File: config.mk
export PLATFORM = asap7
export DESIGN_NAME = ws2812b_multi_driver
export DESIGN_NICKNAME = d
export VERILOG_FILES = /design/src/rtl/ws2812b_multi_pkg.sv /design/src/rtl/ws2812b_bit_serializer.sv /design/src/rtl/ws2812b_multi_driver.sv
export SDC_FILE = /design/constraint.sdc
export NUM_CORES = 1
export LEC_CHECK = 0
export BUFFER_PORTS_ARGS = -buffer_cell BUFx2_ASAP7_75t_R
export CORE_UTILIZATION = 52
export CORNER = WC
export DETAILED_ROUTE_END_ITERATION = 16
export PLACE_DENSITY = 0.71
export SYNTH_ARGS = -nofsm -noshare
export SYNTH_HDL_FRONTEND = slang
export SYNTH_HIERARCHICAL = 1
export SYNTH_MINIMUM_KEEP_SIZE = 0
export SYNTH_SLANG_ARGS = --single-unit
File: constraint.sdc
# times in ps, capacitances in fF
create_clock -name clk -period 1230 [get_ports clk]
set_clock_uncertainty 20 [all_clocks]
set_input_delay 61.5 -clock clk [delete_from_list [all_inputs] [get_ports clk]]
set_output_delay 61.5 -clock clk [all_outputs]
set_load 2 [all_outputs]
File: src/rtl/ws2812b_multi_pkg.sv
// Shared constants, types and timing helpers for the WS2812B multi-string driver.
// WS2812B_RGBW_EN widens FIFO entries to 32-bit colour for SK6812-style pixels.
package ws2812b_multi_pkg;

  localparam logic [3:0] AddrCtrl   = 4'h0;
  localparam logic [3:0] AddrG      = 4'h1;
  localparam logic [3:0] AddrR      = 4'h2;
  localparam logic [3:0] AddrB      = 4'h3;
  localparam logic [3:0] AddrW      = 4'h4;
  localparam logic [3:0] AddrCfg    = 4'h5;
  localparam logic [3:0] AddrStatus = 4'h6;

  localparam int unsigned StatNotFull  = 0;
  localparam int unsigned StatIdle     = 1;
  localparam int unsigned StatOverflow = 2;
  localparam int unsigned StatClrBit   = 2;

  typedef enum logic [1:0] {StIdle, StLoad, StSend, StLatch} disp_state_e;

`ifdef WS2812B_RGBW_EN
  localparam int unsigned ColorW = 32;
`else
  localparam int unsigned ColorW = 24;
`endif

  typedef struct packed {
    logic [ColorW-1:0] color;
    logic [1:0]        chan;
    logic              mode;
    logic [5:0]        rep;    // repeat count minus one
    logic              latch;
    logic              black;
  } entry_t;

  // Cycle count for a duration in ns, rounded to nearest.
  function automatic int unsigned cycles_ns(int unsigned clk_hz, int unsigned ns);
    longint unsigned prod;
    prod = 64'(clk_hz) * 64'(ns) + 64'd500_000_000;
    return 32'(prod / 64'd1_000_000_000);
  endfunction

  function automatic int unsigned t_bit(int unsigned clk_hz);
    return cycles_ns(clk_hz, 1250);
  endfunction

  function automatic int unsigned t0h(int unsigned clk_hz);
    return cycles_ns(clk_hz, 400);
  endfunction

  function automatic int unsigned t1h(int unsigned clk_hz);
    return cycles_ns(clk_hz, 800);
  endfunction

  function automatic int unsigned t_res(int unsigned clk_hz);
    return cycles_ns(clk_hz, 80000);
  endfunction

endpackage

File: src/rtl/ws2812b_bit_serializer.sv
// Shifts a parallel pixel out MSB first as WS2812B bit pulses on one of four lines.
// Accepts the next pixel in the last cycle of the final bit so pixels run back-to-back.
module ws2812b_bit_serializer #(
  parameter int unsigned T_BIT = 80,
  parameter int unsigned T0H   = 26,
  parameter int unsigned T1H   = 51
) (
  input  logic        clk,
  input  logic        rst_n,
  input  logic        valid,
  input  logic [31:0] pixel,
  input  logic [5:0]  nbits,
  input  logic [1:0]  chan,
  output logic        ready,
  output logic        busy,
  output logic [3:0]  line
);

  localparam logic [15:0] TBitM1 = 16'(T_BIT - 1);
  localparam logic [15:0] T0h    = 16'(T0H);
  localparam logic [15:0] T1h    = 16'(T1H);

  logic        busy_q;
  logic [31:0] shift_q;
  logic [5:0]  left_q;
  logic [15:0] cnt_q;
  logic [1:0]  chan_q;
  logic [3:0]  line_q;
  logic        last_slot;
  logic [15:0] hi_len;

  assign last_slot = busy_q && (cnt_q == TBitM1);
  assign ready     = !busy_q || (last_slot && (left_q == 6'd1));
  assign hi_len    = shift_q[31] ? T1h : T0h;
  assign busy      = busy_q;
  assign line      = line_q;

  always_ff @(posedge clk) begin
    if (!rst_n) begin
      busy_q  <= 1'b0;
      shift_q <= '0;
      left_q  <= '0;
      cnt_q   <= '0;
      chan_q  <= '0;
      line_q  <= '0;
    end else if (valid && ready) begin
      busy_q  <= 1'b1;
      shift_q <= pixel;
      left_q  <= nbits;
      cnt_q   <= '0;
      chan_q  <= chan;
      line_q  <= 4'b0001 << chan;
    end else if (busy_q) begin
      if (cnt_q == TBitM1) begin
        cnt_q <= '0;
        if (left_q == 6'd1) begin
          busy_q <= 1'b0;
          line_q <= '0;
        end else begin
          left_q  <= left_q - 6'd1;
          shift_q <= shift_q << 1;
          line_q  <= 4'b0001 << chan_q;
        end
      end else begin
        cnt_q  <= cnt_q + 16'd1;
        line_q <= ((cnt_q + 16'd1) < hi_len) ? (4'b0001 << chan_q) : 4'b0000;
      end
    end
  end

endmodule

File: src/rtl/ws2812b_multi_driver.sv
// TinyQV byte peripheral: register file, pixel command FIFO and dispatcher feeding
// one shared bit serializer. Define WS2812B_RGBW_EN for the W register and 32-bit mode.
module ws2812b_multi_driver
  import ws2812b_multi_pkg::*;
#(
  parameter int unsigned CLK_HZ     = 64000000,
  parameter int unsigned CHANNELS   = 2,
  parameter int unsigned FIFO_DEPTH = 4
) (
  input  logic       clk,
  input  logic       rst_n,
  input  logic [7:0] ui_in,
  output logic [7:0] uo_out,
  input  logic [3:0] address,
  input  logic       data_write,
  input  logic [7:0] data_in,
  output logic [7:0] data_out
);

  localparam int unsigned TRes = t_res(CLK_HZ);
  localparam int unsigned LatW = $clog2(TRes + 1);
  localparam int unsigned PtrW = $clog2(FIFO_DEPTH);
  localparam logic [1:0]  ChanMax = 2'(CHANNELS - 1);

  logic [7:0] g_q, r_q, b_q, w_val;
  logic [1:0] cfg_chan_q;
  logic       mode_val, ovf_q, idle_q;
  entry_t     fifo_q [FIFO_DEPTH];
  logic [PtrW-1:0] wr_ptr_q, rd_ptr_q;
  logic [3:0] count_q;
  logic       full, push, push_ok, pop;
  entry_t     push_entry;
  logic       unused_ui;

  disp_state_e     state_q;
  entry_t          work_q;
  logic [6:0]      left_q;
  logic [LatW-1:0] lat_cnt_q;
  logic            ser_valid, ser_ready, ser_busy;
  logic [31:0]     ser_pixel;
  logic [5:0]      ser_nbits;
  logic [3:0]      ser_line;

  assign unused_ui = ^ui_in;

`ifdef WS2812B_RGBW_EN
  logic [7:0] w_q;
  logic       mode_q;
  assign w_val    = w_q;
  assign mode_val = mode_q;
  always_ff @(posedge clk) begin
    if (!rst_n) begin
      w_q    <= '0;
      mode_q <= 1'b0;
    end else if (data_write && address == AddrW) begin
      w_q <= data_in;
    end else if (data_write && address == AddrCfg) begin
      mode_q <= data_in[4];
    end
  end
`else
  assign w_val    = '0;
  assign mode_val = 1'b0;
`endif

  assign full    = (count_q == 4'(FIFO_DEPTH));
  assign push    = data_write && (address == AddrCtrl);
  assign push_ok = push && !full;   // a same-cycle pop never makes room
  assign pop     = (state_q == StLoad);

  always_comb begin
    push_entry       = '0;
`ifdef WS2812B_RGBW_EN
    push_entry.color = {g_q, r_q, b_q, w_val};
`else
    push_entry.color = {g_q, r_q, b_q};
`endif
    push_entry.chan  = (cfg_chan_q > ChanMax) ? ChanMax : cfg_chan_q;
    push_entry.mode  = mode_val;
    push_entry.rep   = data_in[6:1];
    push_entry.latch = data_in[7];
    push_entry.black = ~data_in[0];
  end

  always_ff @(posedge clk) begin
    if (!rst_n) begin
      g_q        <= '0;
      r_q        <= '0;
      b_q        <= '0;
      cfg_chan_q <= '0;
      ovf_q      <= 1'b0;
      wr_ptr_q   <= '0;
      rd_ptr_q   <= '0;
      count_q    <= '0;
    end else begin
      if (data_write) begin
        case (address)
          AddrG:      g_q <= data_in;
          AddrR:      r_q <= data_in;
          AddrB:      b_q <= data_in;
          AddrCfg:    cfg_chan_q <= data_in[1:0];
          AddrStatus: if (data_in[StatClrBit]) ovf_q <= 1'b0;
          AddrCtrl:   if (full) ovf_q <= 1'b1;
          default:    ;
        endcase
      end
      if (push_ok) begin
        fifo_q[wr_ptr_q] <= push_entry;
        wr_ptr_q         <= wr_ptr_q + 1'b1;
      end
      if (pop) rd_ptr_q <= rd_ptr_q + 1'b1;
      count_q <= count_q + 4'(push_ok) - 4'(pop);
    end
  end

  always_ff @(posedge clk) begin
    if (!rst_n) begin
      state_q   <= StIdle;
      work_q    <= '0;
      left_q    <= '0;
      lat_cnt_q <= '0;
      idle_q    <= 1'b0;
    end else begin
      idle_q <= (count_q == 4'd0) && (state_q == StIdle) && !ser_busy;
      case (state_q)
        StIdle: if (count_q != 4'd0) state_q <= StLoad;
        StLoad: begin
          work_q  <= fifo_q[rd_ptr_q];
          left_q  <= {1'b0, fifo_q[rd_ptr_q].rep} + 7'd1;
          state_q <= StSend;
        end
        StSend: begin
          if (ser_ready) begin
            left_q <= left_q - 7'd1;
            if (left_q == 7'd1) state_q <= work_q.latch ? StLatch : StIdle;
          end
        end
        StLatch: begin
          // Reset time counts only once the final bit has fully left the serializer.
          if (ser_busy) begin
            lat_cnt_q <= '0;
          end else if (lat_cnt_q == LatW'(TRes - 1)) begin
            state_q <= StIdle;
          end else begin
            lat_cnt_q <= lat_cnt_q + 1'b1;
          end
        end
        default: state_q <= StIdle;
      endcase
    end
  end

  assign ser_valid = (state_q == StSend);
  assign ser_nbits = work_q.mode ? 6'd32 : 6'd24;

  always_comb begin
`ifdef WS2812B_RGBW_EN
    ser_pixel = work_q.mode ? work_q.color : {work_q.color[31:8], 8'h00};
`else
    ser_pixel = {work_q.color, 8'h00};
`endif
    if (work_q.black) ser_pixel = '0;
  end

  ws2812b_bit_serializer #(
    .T_BIT (t_bit(CLK_HZ)),
    .T0H   (t0h(CLK_HZ)),
    .T1H   (t1h(CLK_HZ))
  ) u_ser (
    .clk   (clk),
    .rst_n (rst_n),
    .valid (ser_valid),
    .pixel (ser_pixel),
    .nbits (ser_nbits),
    .chan  (work_q.chan),
    .ready (ser_ready),
    .busy  (ser_busy),
    .line  (ser_line)
  );

  always_comb begin
    uo_out = '0;
    for (int c = 0; c < int'(CHANNELS); c++) uo_out[1+c] = ser_line[c];
  end

  always_comb begin
    case (address)
      AddrCtrl:   data_out = {7'b0, ~full};
      AddrG:      data_out = g_q;
      AddrR:      data_out = r_q;
      AddrB:      data_out = b_q;
      AddrW:      data_out = w_val;
      AddrCfg:    data_out = {3'b0, mode_val, 2'b0, cfg_chan_q};
      AddrStatus: data_out = {count_q, 1'b0, ovf_q, idle_q, ~full};
      default:    data_out = '0;
    endcase
  end

endmodule

==> run_results.csv <==
group,metric,value,unit
setup_path,rr_worst_depth,10,
sta,fin_tns_setup,0,ps
global_routing,grt_pass1_wl,5.89,mm
global_routing,grt_use_total,0.0923,
drt,drc,0,
floorplanning,die_x,22.0,um
drt,routed_wirelength,3.71,mm
placement,hpwl,2.32,mm
setup_path,required,1340,ps
yosys,syn_area,207,um2
drt,route.m3.wl,1.78,mm
drt,dr.pass1.iters,4,
power,pwr-share-comb,0.318,
placement,dp_slack,394,ps
sta,final-max-slew-violation-count,0,
setup_path,end_kind,"flip-flop",
sta,hold_viol,0,
yosys,ys_warn_count,33,
sta,fmax,1170,MHz
power,p_int,0.000482,W
drt,wl_m4,309,um
sta,max_slew.worst_pin.slew,283,ps
floorplanning,fp.coreArea,393,um2
global_routing,overflow,0,
setup_path,critPathLaunchType,"flip-flop",
floorplanning,die_y,22.0,um
setup_path,crit_path_start,"state_q[1]$_SDFFE_PN0P_",
finish,num_antenna_cells,0,
power,p_sw,0.000211,W
setup_path,r2r-start,"state_q[1]$_SDFFE_PN0P_",
global_routing,grt_max_degree,114,
placement,port_buffers,24,
finish,drive_gt1_frac,0.386,
power,power.density,3270,mW/mm2
sta,final.min_clock_period,857,ps
setup_path,worstSetupPathType,"reg2reg",
sta,min_period_over_period,0.697,
finish,fillers,1934,
worst_hold_path,hold_class,"in2reg",
clocking,htreeDepth,2,
yosys,synth.avg_cell_area,0.127,um2
global_routing,grt_pass1_vias,11900,
drt,viasPerCell,7.63,
global_routing,use_m4,0.0234,
drt,wl_m2,1.54,mm
finish,syn_to_final_growth,2.72,%
power,clkPwrFrac,0.248,
setup_path,rrSetupSlack,373,ps
clocking,clock_sinks,278,
clocking,cts_resized,0,
setup_path,r2r_end,"u_ser/shift_q[20]$_SDFFE_PN0P_",
power,power,0.000695,W
job,drv_cap,0,
drt,ant_nets,0,
placement,routabilityCongestion,0.550,
drt,avgRoutedWirePerCell,2.12,um
clocking,cts_root_buffer,"BUFx4",
global_routing,use_m3,0.181,
power,ir_worst_vdd,1080,uV
global_routing,top_usage_layer,"M2",
setup_path,crit_end,"u_ser/shift_q[20]$_SDFFE_PN0P_",
clocking,cts_max_path_buffers,3,
clocking,cts_tree,"done",
sta,timing.final.ws_setup,373,ps
setup_path,worstPathMaxFanout,47,
power,p_leak,2820,nW
floorplanning,row_count,73,
sta,rsz0062_at_grt,"no",
floorplanning,floorplan.die_area,482,um2
floorplanning,start_util,0.528,
placement,dp.cells,1653,
clocking,clock_latency,148,ps
sta,maxSlewHeadroom,0.115,
global_routing,m2_usage,0.223,
setup_path,worstPathArrival,967,ps
power,switching_share,0.303,
run_status,run_status,"finished, final reports clean",
power,seqPwrFrac,0.434,
sta,setup_viol,0,
finish,layout.cells.non_filler,1752,
drt,num_vias,13400,
yosys,syn_inst,1633,
drt,drtIter0Drc,338,
finish,layout.nets,1606,
clocking,cts_buffers,36,
floorplanning,io_pins,39,
clocking,clk_pin_slew,22,ps
[metrics by stage]
| step | hold slack [ps] | cell area (um2) | util |
|---|---|---|---|
| final | 19.1 | 213 | 0.542 |
| after global routing | 8.55 | 213 | 0.542 |
| after CTS | 1.29 | 213 | 0.541 |
| after detailed placement | 59.7 | 201 | 0.513 |
| after global placement | 58.7 | 201 | 0.513 |
| after floorplan | 56.7 | 208 | - |
[what timing repair did]
item | CTS | global route
hold buffers | 33 | 4
setup buffers | 0 | 0
endpoints found under the hold margin | 74 | 11
setup endpoints to repair | 0 | 0
[cell type report]
class / count / area (um2) / area share
repair buffers: 77 / 5.82 / 0.0273
clock inverters: 3 / 0.496 / 0.00233
clock buffers: 59 / 8.31 / 0.0390
well taps: 146 / 4.26 / 0.0200
inverters: 143 / 6.30 / 0.0296
flip-flops and latches: 278 / 81.1 / 0.381
multi-input cells: 1023 / 106 / 0.496
tie cells: 23 / 1.01 / 0.00473
[critical path, stage by stage (launching register included)]
cell,delay [ps]
DFFHQNx1,126
INVx1,44
NAND2x1,84
INVx2,66
INVx1,56
OR5x1,51
OA31x2,101
BUFx3,131
NAND2x1,28
OA211x2,65
OA21x2,38
[cells in the final DEF, fill, tap and decap left out, drive strengths merged, types with 2 or more instances in the layout]
cell,n
OA211,161
OA21,119
AND2,133
OA22,4
DFFHQN,278
OA31,2
AO21,21
XNOR2,8
NOR2,39
AO31,2
NAND2,205
OR2,23
OR3,56
AO211,6
TIELO,21
AO22,2
AND4,21
OR4,17
OAI21,16
OR5,14
TIEHI,2
AOI211,8
INV,145
XOR2,5
OA222,9
AOI21,87
AO32,4
BUF,136
AND5,10
NOR3,6
AND3,35
OAI22,5
[sequential cells by signal, indices dropped and copies added (netlist names), 4 cells and up, named ones only]
register,cells
u_ser/cnt_q,16
lat_cnt_q,13
work_q,27
r_q,8
fifo_q,132
u_ser/left_q,6
count_q,4
b_q,8
g_q,8
u_ser/shift_q,32
left_q,7
[routing by layer]
| layer | vias to the layer above | share of wire |
|---|---|---|
| M5 | 0 | 0.022 |
| M2 | 7363 | 0.42 |
| M3 | 534 | 0.48 |
| M4 | 74 | 0.083 |
| M7 | - | 0 |
| M6 | 0 | 0 |
| M1 | 5390 | - |
[worst min-delay path by stage]
stage / startpoint / to / cells after the start
2_1_floorplan: fifo_q[0][31]$_DFFE_PP_ / fifo_q[0][31]$_DFFE_PP_ / 1
3_3_place_gp: fifo_q[0][31]$_DFFE_PP_ / fifo_q[0][31]$_DFFE_PP_ / 1
3_5_place_dp: fifo_q[0][31]$_DFFE_PP_ / fifo_q[0][31]$_DFFE_PP_ / 1
4_1_cts: data_in[5] / fifo_q[0][6]$_DFFE_PP_ / 4
5_1_grt: address[0] / ovf_q$_SDFFE_PN0P_ / 6
6_report: address[0] / ovf_q$_SDFFE_PN0P_ / 6
[power by group through the flow]
| stage | registers, W | logic (W) | clock network (W) |
|---|---|---|---|
| after floorplan | 0.000298 | 0.000222 | 0 |
| after global placement | 0.000309 | 0.000217 | 0 |
| after detailed placement | 0.000309 | 0.000219 | 0 |
| after CTS | 0.000302 | 0.000221 | 0.000175 |
| after global routing | 0.000304 | 0.000233 | 0.000183 |
| final | 0.000302 | 0.000221 | 0.000173 |
No activity file was read; power rests on OpenSTA's default activity.
